File: src/rtl/regfile_mp_pkg.sv
// regfile_pkg: shared types and default sizes for the multi-port register file.
//   rf_state_e : clear-sequencer states (RF_CLEAR while zeroing, RF_READY once usable)
//   RF_*       : default entry width, address width and read-port count
package regfile_pkg;

  localparam int unsigned RF_DATA_W = 32;
  localparam int unsigned RF_ADDR_W = 5;
  localparam int unsigned RF_NREAD  = 2;

  typedef enum logic {
    RF_CLEAR = 1'b0,
    RF_READY = 1'b1
  } rf_state_e;

endpackage

File: src/rtl/regfile_mp_if.sv
// regfile_mp_if: bus between the register file and its users.
//   master: drives Flush, both write ports and the packed read addresses
//   slave : returns the packed read data and Ready
interface regfile_mp_if
  import regfile_pkg::*;
#(
  parameter int unsigned DATA_W = RF_DATA_W,
  parameter int unsigned ADDR_W = RF_ADDR_W,
  parameter int unsigned NREAD  = RF_NREAD
);

  logic                      Flush;
  logic                      WrEn0;
  logic [ADDR_W-1:0]         WrAddr0;
  logic [DATA_W-1:0]         WrData0;
  logic                      WrEn1;
  logic [ADDR_W-1:0]         WrAddr1;
  logic [DATA_W-1:0]         WrData1;
  logic [NREAD*ADDR_W-1:0]   RdAddr;
  logic [NREAD*DATA_W-1:0]   RdData;
  logic                      Ready;

  modport master (
    output Flush, WrEn0, WrAddr0, WrData0, WrEn1, WrAddr1, WrData1, RdAddr,
    input  RdData, Ready
  );

  modport slave (
    input  Flush, WrEn0, WrAddr0, WrData0, WrEn1, WrAddr1, WrData1, RdAddr,
    output RdData, Ready
  );

endinterface

File: src/rtl/regfile_mp_clear_seq.sv
// regfile_clear_seq: walks every entry writing zero after reset or an accepted flush.
//   clk, rst_n : clock, synchronous active-low reset
//   flush      : clear request, honoured only in RF_READY
//   clr_en_c   : write zero to clr_addr on this edge
//   clr_addr   : entry being cleared
//   ready      : clear finished, file usable
module regfile_clear_seq
  import regfile_pkg::*;
#(
  parameter int unsigned ADDR_W = RF_ADDR_W
) (
  input  logic              clk,
  input  logic              rst_n,
  input  logic              flush,
  output logic              clr_en_c,
  output logic [ADDR_W-1:0] clr_addr,
  output logic              ready
);

  localparam logic [ADDR_W-1:0] LAST_ADDR = '1;

  rf_state_e         state, state_nxt;
  logic [ADDR_W-1:0] clr_ptr, ptr_nxt;

  // State, pointer and registered Ready
  always_ff @(posedge clk) begin
    if (!rst_n) begin
      state   <= RF_CLEAR;
      clr_ptr <= '0;
      ready   <= 1'b0;
    end else begin
      state   <= state_nxt;
      clr_ptr <= ptr_nxt;
      ready   <= (state_nxt == RF_READY);
    end
  end

  // Next state; the clear write is held off during reset so memory is untouched
  always_comb begin
    state_nxt = state;
    ptr_nxt   = clr_ptr;
    clr_en_c  = 1'b0;
    case (state)
      RF_CLEAR: begin
        clr_en_c = rst_n;
        ptr_nxt  = clr_ptr + ADDR_W'(1);
        if (clr_ptr == LAST_ADDR) state_nxt = RF_READY;
      end
      RF_READY: begin
        if (flush) begin
          state_nxt = RF_CLEAR;
          ptr_nxt   = '0;
        end
      end
      default: state_nxt = RF_CLEAR;
    endcase
  end

  assign clr_addr = clr_ptr;

endmodule

File: src/rtl/regfile_mp.sv
// regfile_mp: parametrised register file, NREAD async read ports, two write ports
// (port 1 wins on collision) and a hardware clear after reset/flush.
//   clk, rst_n : clock, synchronous active-low reset
//   bus        : regfile_mp_if slave (Flush, WrEn/WrAddr/WrData 0/1, RdAddr, RdData, Ready)
// Optional macro REGFILE_BYPASS_EN: reads matching a committing write return the
// incoming write data in the same cycle.
module regfile_mp
  import regfile_pkg::*;
#(
  parameter int unsigned DATA_W   = RF_DATA_W,
  parameter int unsigned ADDR_W   = RF_ADDR_W,
  parameter int unsigned NREAD    = RF_NREAD,
  parameter int unsigned ZERO_REG = 1
) (
  input  logic         clk,
  input  logic         rst_n,
  regfile_mp_if.slave  bus
);

  localparam int unsigned DEPTH = 2**ADDR_W;

  logic [DATA_W-1:0] mem [DEPTH];
  logic              clr_en_c;
  logic [ADDR_W-1:0] clr_addr;
  logic              ready;
  logic              wr_ok_c, we0_c, we1_c;

  function automatic logic is_zero(input logic [ADDR_W-1:0] a);
    return (ZERO_REG != 0) && (a == '0);
  endfunction

  regfile_clear_seq #(.ADDR_W(ADDR_W)) u_clr (
    .clk      (clk),
    .rst_n    (rst_n),
    .flush    (bus.Flush),
    .clr_en_c (clr_en_c),
    .clr_addr (clr_addr),
    .ready    (ready)
  );

  // A user write commits only in READY, outside reset, and not alongside a flush
  assign wr_ok_c = ready & rst_n & ~bus.Flush;
  assign we0_c   = wr_ok_c & bus.WrEn0 & ~is_zero(bus.WrAddr0);
  assign we1_c   = wr_ok_c & bus.WrEn1 & ~is_zero(bus.WrAddr1);

  // Storage; port 1 is assigned last so it wins an address collision
  always_ff @(posedge clk) begin
    if (clr_en_c) begin
      mem[clr_addr] <= '0;
    end else begin
      if (we0_c) mem[bus.WrAddr0] <= bus.WrData0;
      if (we1_c) mem[bus.WrAddr1] <= bus.WrData1;
    end
  end

  // Independent combinational read ports
  for (genvar k = 0; k < NREAD; k++) begin : g_rd
    logic [ADDR_W-1:0] ra;
    logic [DATA_W-1:0] rd_c;

    assign ra = bus.RdAddr[k*ADDR_W +: ADDR_W];

    always_comb begin
      rd_c = '0;
      if (ready && !is_zero(ra)) begin
        rd_c = mem[ra];
`ifdef REGFILE_BYPASS_EN
        if (we1_c && (bus.WrAddr1 == ra))      rd_c = bus.WrData1;
        else if (we0_c && (bus.WrAddr0 == ra)) rd_c = bus.WrData0;
`endif
      end
    end

    assign bus.RdData[k*DATA_W +: DATA_W] = rd_c;
  end

  assign bus.Ready = ready;

endmodule
File: src/flat_wrapper.sv
// flat-port wrapper written by rule: the top's interface ports become plain ports
module regfile_mp_flat import regfile_pkg::*;
#(
  parameter int unsigned DATA_W   = RF_DATA_W,
  parameter int unsigned ADDR_W   = RF_ADDR_W,
  parameter int unsigned NREAD    = RF_NREAD,
  parameter int unsigned ZERO_REG = 1
)
  (clk, rst_n, bus_Flush, bus_WrEn0, bus_WrAddr0, bus_WrData0, bus_WrEn1, bus_WrAddr1, bus_WrData1, bus_RdAddr, bus_RdData, bus_Ready);
  regfile_mp_if #(.DATA_W(DATA_W), .ADDR_W(ADDR_W), .NREAD(NREAD)) bus_i ();
  input  logic clk;
  input  logic rst_n;
  input wire logic [$bits(bus_i.Flush)-1:0] bus_Flush;
  input wire logic [$bits(bus_i.WrEn0)-1:0] bus_WrEn0;
  input wire logic [$bits(bus_i.WrAddr0)-1:0] bus_WrAddr0;
  input wire logic [$bits(bus_i.WrData0)-1:0] bus_WrData0;
  input wire logic [$bits(bus_i.WrEn1)-1:0] bus_WrEn1;
  input wire logic [$bits(bus_i.WrAddr1)-1:0] bus_WrAddr1;
  input wire logic [$bits(bus_i.WrData1)-1:0] bus_WrData1;
  input wire logic [$bits(bus_i.RdAddr)-1:0] bus_RdAddr;
  output wire logic [$bits(bus_i.RdData)-1:0] bus_RdData;
  output wire logic [$bits(bus_i.Ready)-1:0] bus_Ready;
  assign bus_i.Flush = bus_Flush;
  assign bus_i.WrEn0 = bus_WrEn0;
  assign bus_i.WrAddr0 = bus_WrAddr0;
  assign bus_i.WrData0 = bus_WrData0;
  assign bus_i.WrEn1 = bus_WrEn1;
  assign bus_i.WrAddr1 = bus_WrAddr1;
  assign bus_i.WrData1 = bus_WrData1;
  assign bus_i.RdAddr = bus_RdAddr;
  assign bus_RdData = bus_i.RdData;
  assign bus_Ready = bus_i.Ready;
  regfile_mp #(.DATA_W(DATA_W), .ADDR_W(ADDR_W), .NREAD(NREAD), .ZERO_REG(ZERO_REG)) u_core (.clk(clk), .rst_n(rst_n), .bus(bus_i));
endmodule
File: config.mk
export PLATFORM = asap7
export DESIGN_NAME = regfile_mp_flat
export DESIGN_NICKNAME = d
export VERILOG_FILES = /design/src/rtl/regfile_mp_pkg.sv /design/src/rtl/regfile_mp_if.sv /design/src/rtl/regfile_mp_clear_seq.sv /design/src/rtl/regfile_mp.sv /design/src/flat_wrapper.sv
export SDC_FILE = /design/constraint.sdc
export NUM_CORES = 2
export LEC_CHECK = 0
export ABC_AREA = 1
export BUFFER_PORTS_ARGS = -buffer_cell BUFx2_ASAP7_75t_R
export CORE_MARGIN = 1.5
export CORE_UTILIZATION = 62
export CORNER = TC
export CTS_BUF_LIST = BUFx2_ASAP7_75t_R
export DETAILED_ROUTE_END_ITERATION = 6
export GPL_TIMING_DRIVEN = 0
export PLACE_DENSITY = 0.81
export SLEW_MARGIN = 0
export SYNTH_ARGS = -nofsm -noshare
export SYNTH_HDL_FRONTEND = slang
export SYNTH_SLANG_ARGS = --single-unit
File: constraint.sdc
# times in ps, capacitances in fF
create_clock -name clk -period 520 [get_ports clk]
set_input_delay 52 -clock clk [delete_from_list [all_inputs] [get_ports clk]]
set_output_delay 52 -clock clk [all_outputs]
set_load 1 [all_outputs]
* After elaboration in Yosys (flattened, before gate mapping)
Memories as Yosys holds them, arrays and structs flattened. Cells that the tools add are included.
Storage, ports and cells: bits of input ports 89, output and inout bits 65, register bits after elaboration 6, memories kept 1, memory bits (writable) 1024
Cells by class: equal/unequal tests 2, multiplexer cells 19, bitwise operators 10, reduce and logical (&&, ||, !) cells 9, add/subtract/negate cells 1
Memories:
- u_core.mem | depth 32, width 32, rd ports 2, clocked after Yosys merged registers in 0, wr ports 2, line regfile_mp.sv:22 | logic [DATA_W-1:0] mem [DEPTH];
Operators with widths (count):
- two-way mux 32 bit | 3
- OR reduction 32 bit | 1
- logical NOT 5 bit | 4
- two-way mux 1 bit | 12
- two-way mux 5 bit | 2
- one-hot mux 5 bit (2 select lines) | 1
- AND 1 bit | 6
- adder 5 x 1 -> 5 bit, second input constant | 1
- equality test 5 bit, second input constant | 1
- NOT 1 bit | 4
- logical AND 1 bit | 2
- logical NOT 1 bit | 2
- inequality test 2 bit, second input constant | 1
- one-hot mux 1 bit (2 select lines) | 1

* Longest topological paths before layout
word-level depth 9, depth in mapped cells 12, mapped depth without buffers 10

* Hierarchy
From an unflattened synthesis, not the netlist that was laid out.
Unflattened totals: cells, all modules 11657, area total of the unflattened synthesis 1246.823 µm²
By module, submodules not included:
- regfile_mp | cells an instance 11616, area each 1241.677 µm², instances 1, sequential area each 298.598 µm²
- regfile_clear_seq | cells an instance 41, area each 5.147 µm², instances 1, sequential area each 1.750 µm²

* Worst setup path before layout
OpenSTA, ideal clock, no wires.
path type reg2reg, start point register u_core.u_clr.state, end point memory u_core.mem[16][10] (netlist bit), arrival time 360.0 ps, slack 139.5 ps, setup time 20.6 ps, period minus slack after synthesis 380.5 ps, data required time 499.4 ps, cell stages (with the launch flop) 13, cell sequence DFFHQNx1 NOR2x2 NAND2x2 NOR2x2 AOI21x1 NOR2x2 NAND2x2 NOR2x2 BUFx6f AOI21x1 BUFx6f NAND2x1 NAND2x1
RTL lines:
- from (decl) | line regfile_mp_clear_seq.sv:22 | rf_state_e state, state_nxt;
- from (signal assigned) | line regfile_mp_clear_seq.sv:32 | state <= state_nxt;
- to (decl) | line regfile_mp.sv:22

* Worst setup path after layout
start point input bus_RdAddr[0], end point output bus_RdData[4]
On the way: cells in the longest elaborated chain, start to end 4, elaborated cells between the ends (all ways) 5, those cells by class 1 x mux; 3 x reduce/logical; 1 x memory
RTL lines:
- from (decl) | line flat_wrapper.sv:20 | input wire logic [$bits(bus_i.RdAddr)-1:0] bus_RdAddr;
- branches (longest 3 deep; another with memory read (32 x 32 bit))
- two-way mux 32 bit (*) | line regfile_mp.sv:65 | if (ready && !is_zero(ra)) begin
- to (decl) | line flat_wrapper.sv:21 | output wire logic [$bits(bus_i.RdData)-1:0] bus_RdData;
Mark *: on every way between the ends.

==> impl_metrics.json <==
{
  "outcome": "finished, violations left",
  "violations": "negative setup slack",
  "fin_crit_sh_pct": 104.6,
  "synth_common_cells": "4,328 x NAND2x1, 1,342 x AO21x1, 1,103 x INVx1, 1,030 x DFFHQNx1, 1,003 x OAI21x1",
  "cp.arrival_ps": 492,
  "ant_nets": 0,
  "synth-warning-count": 1,
  "grt_usage_pct": 27.16,
  "hpwlAfterDp_um": 41340,
  "drtIter0Drc": 3266,
  "grt_pass1_vias": 97640,
  "final.fill_count": 10850,
  "cts-root-buf": "BUFx2",
  "fin_crit_ps": 544.1,
  "cts_made_buffers": 191,
  "netlist_area_um2": 1252,
  "grt_pass1_wl_um": 71200,
  "area_growth_pct": 5.559,
  "cp.required_ps": 468,
  "clock_sinks": 1030,
  "cts_tree": "done",
  "fp.dieW_um": 47.93,
  "io_buffers": 149,
  "worst_slew_pin_slew_ps": 259.3,
  "antenna_cells": 0,
  "ctsLongestPathBuffers": 3,
  "synth_nets": 11910,
  "post_drt_wl_per_cell_um": 4.211,
  "start_util_pct": 62.62,
  "drt_wl_total_um": 54810,
  "synth.avg_cell_area_um2": 0.1059,
  "slew_headroom_pct": 18.96,
  "vias_per_cell": 9.079,
  "finClkSkew_ps": 8.781,
  "wl_m4_um": 14250,
  "pre_cts_slack_ps": -16.26,
  "ys_ff_latch": 1030,
  "final-setup-viol-count": 38,
  "die_y_um": 47.93,
  "ctsHtreeMaxLevel": 4,
  "die-area_um2": 2298,
  "power.density_nw_per_um2": 3699,
  "path_clk_slew_ps": 27,
  "drc": 0,
  "ys_seq_area_share_pct": 23.99,
  "min_path_type": "primary input to register",
  "ys.flop_type": "DFFHQNx1",
  "ys_async_sr_fraction_pct": 0,
  "synth_cell_types": 28,
  "rsz0062_at_grt": "false",
  "crit_type": "primary input to output pin",
  "critPathMaxFanout": 10,
  "core_area_um2": 1999,
  "synth_top_cell_by_area": "NAND2x1",
  "grt_start_max_net_pins": 17,
  "syn_inst": 11820,
  "clk_latency_ps": 175,
  "max-cap-violations": 0,
  "crit_path_end_kind": "output pin",
  "finalHoldViolCount": 0,
  "setup_slack_ps": -24.15,
  "wl_m2_um": 12780,
  "io_pins": 154,
  "wl_m3_um": 20530,
  "timing.hold.ws_ps": 11.91,
  "maxSlewViolCount": 0,
  "synth_top_area_share_pct": 30.24,
  "drtPass1Iterations": 7,
  "fmax_ghz": 1.838,
  "nets": 12560,
  "synth_area_leaders": "NAND2x1 30%, DFFHQNx1 24%, AO21x1 9.4%",
  "overflow": 0,
  "drive_gt1_share_pct": 20.44,
  "vias": 118200,
  "vdd_drop_max_mv": 1.892,
  "yosysMostFrequentCell": "NAND2x1",
  "num_rows": 165,
  "p_leak_nw": 1276,
  "start_kind": "primary input",
  "gp_congestion": 0.8322
}
[worst max-delay path, cell delays in order]
cell and delay (ps):
BUFx2 22, BUFx2 49, BUFx2 65, BUFx2 68, NOR2x1 32, OAI22x1 28
NAND2x1 13, AO21x1 31, AO21x1 44, AOI21x1 33, BUFx2 29
[repair_timing]
action	4_1_cts	5_1_grt
hold buffers	280	26
setup endpoints to repair	150	40
setup buffers	3	8
gates resized for setup	3	8
cloned	0	0
pin swaps	0	5
endpoints found under the hold margin	351	113
[through the flow]
step           std cells  utilization (%)  instance area, um2  power [mW]  setup TNS, ps
3_3_place_gp       12380            63.77                1275       3.348         -574.6
6_report           13020            66.10                1321       4.888         -173.7
5_1_grt            13020            66.10                1321       4.890              0
2_1_floorplan      11820                -                1252       3.102              0
3_5_place_dp       12380            63.77                1275       3.357         -946.4
4_1_cts            12980            65.96                1319       4.750              0
[layout make-up]
class	count	area (um2)	area share (%)
Multi-Input combinational cell	8655	823.6	62.32
Sequential cell	1030	300.4	22.73
Buffer	1028	79.91	6.047
Inverter	1103	48.30	3.655
Timing Repair Buffer	466	34.31	2.596
Clock buffer	273	19.90	1.506
Tap cell	413	12.04	0.9114
Clock inverter	50	3.062	0.2317
[final timing paths]
path,start,to,slack [ps],depth (start not counted)
setup / recovery,bus_RdAddr[0],bus_RdData[4],-24,11
hold / removal,bus_WrData1[15],u_core.mem[4][15],12,9
setup reg to reg,u_core.u_clr.state,u_core.mem[4][17],-6,12
hold reg to reg,u_core.mem[0][11],u_core.mem[0][11],54,1
[power breakdown]
group / switching (mW) / internal, mW / leakage, nW / total, mW
combinational: 0.688 / 0.333 / 1030 / 1.02
clock: 0.993 / 0.544 / 21.4 / 1.54
sequential: 0.00124 / 2.33 / 225 / 2.33
total: 1.68 / 3.21 / 1280 / 4.89
[kinds of logic (layout without fill, tap and decap cells)]
| kind of cell | Yosys count | in the layout | synth area share, % |
|---|---|---|---|
| compound gates | 3229 | 3229 | 27.60 |
| buf+inv | 2131 | 2920 | 10.24 |
| flops | 1030 | 1030 | 23.99 |
| simple gates | 5426 | 5426 | 38.17 |
[sequential cells by signal, indices dropped and copies added (netlist names)]
name	count
u_core.u_clr.clr_addr	5
u_core.u_clr.state	1
u_core.mem	1024
[cells in the final DEF, fill, tap and decap left out, types with 2 or more instances in the layout]
master / count
AO21x2: 4
INVx2: 45
NAND3x1: 14
BUFx4f: 48
INVx1: 1099
NOR2x1: 477
DFFHQNx1: 1029
AOI21x1: 148
OA22x2: 8
AND4x1: 2
INVx3: 8
OAI22x1: 408
NAND2x1: 4328
AO21x1: 1338
OAI21x1: 1003
OA211x2: 3
BUFx2: 1568
AOI22x1: 11
NAND3x2: 3
AND3x1: 76
OR3x1: 87
BUFx6f: 17
AND2x2: 415
OA21x2: 305
BUFx3: 133
NOR3x1: 7
NAND2x2: 9
NOR2x2: 7
[routing by layer]
metal  global-route usage, %  share of wire, %  vias to the layer above
M4                     26.35                26                     4262
M1                         -                 -                    38610
M3                     43.66                37                    15930
M5                     16.50                11                     1139
M7                    0.2076              0.16                        -
M2                     49.10                23                    58170
M6                     1.954               2.6                       72
(Power assumes the default switching activity.)
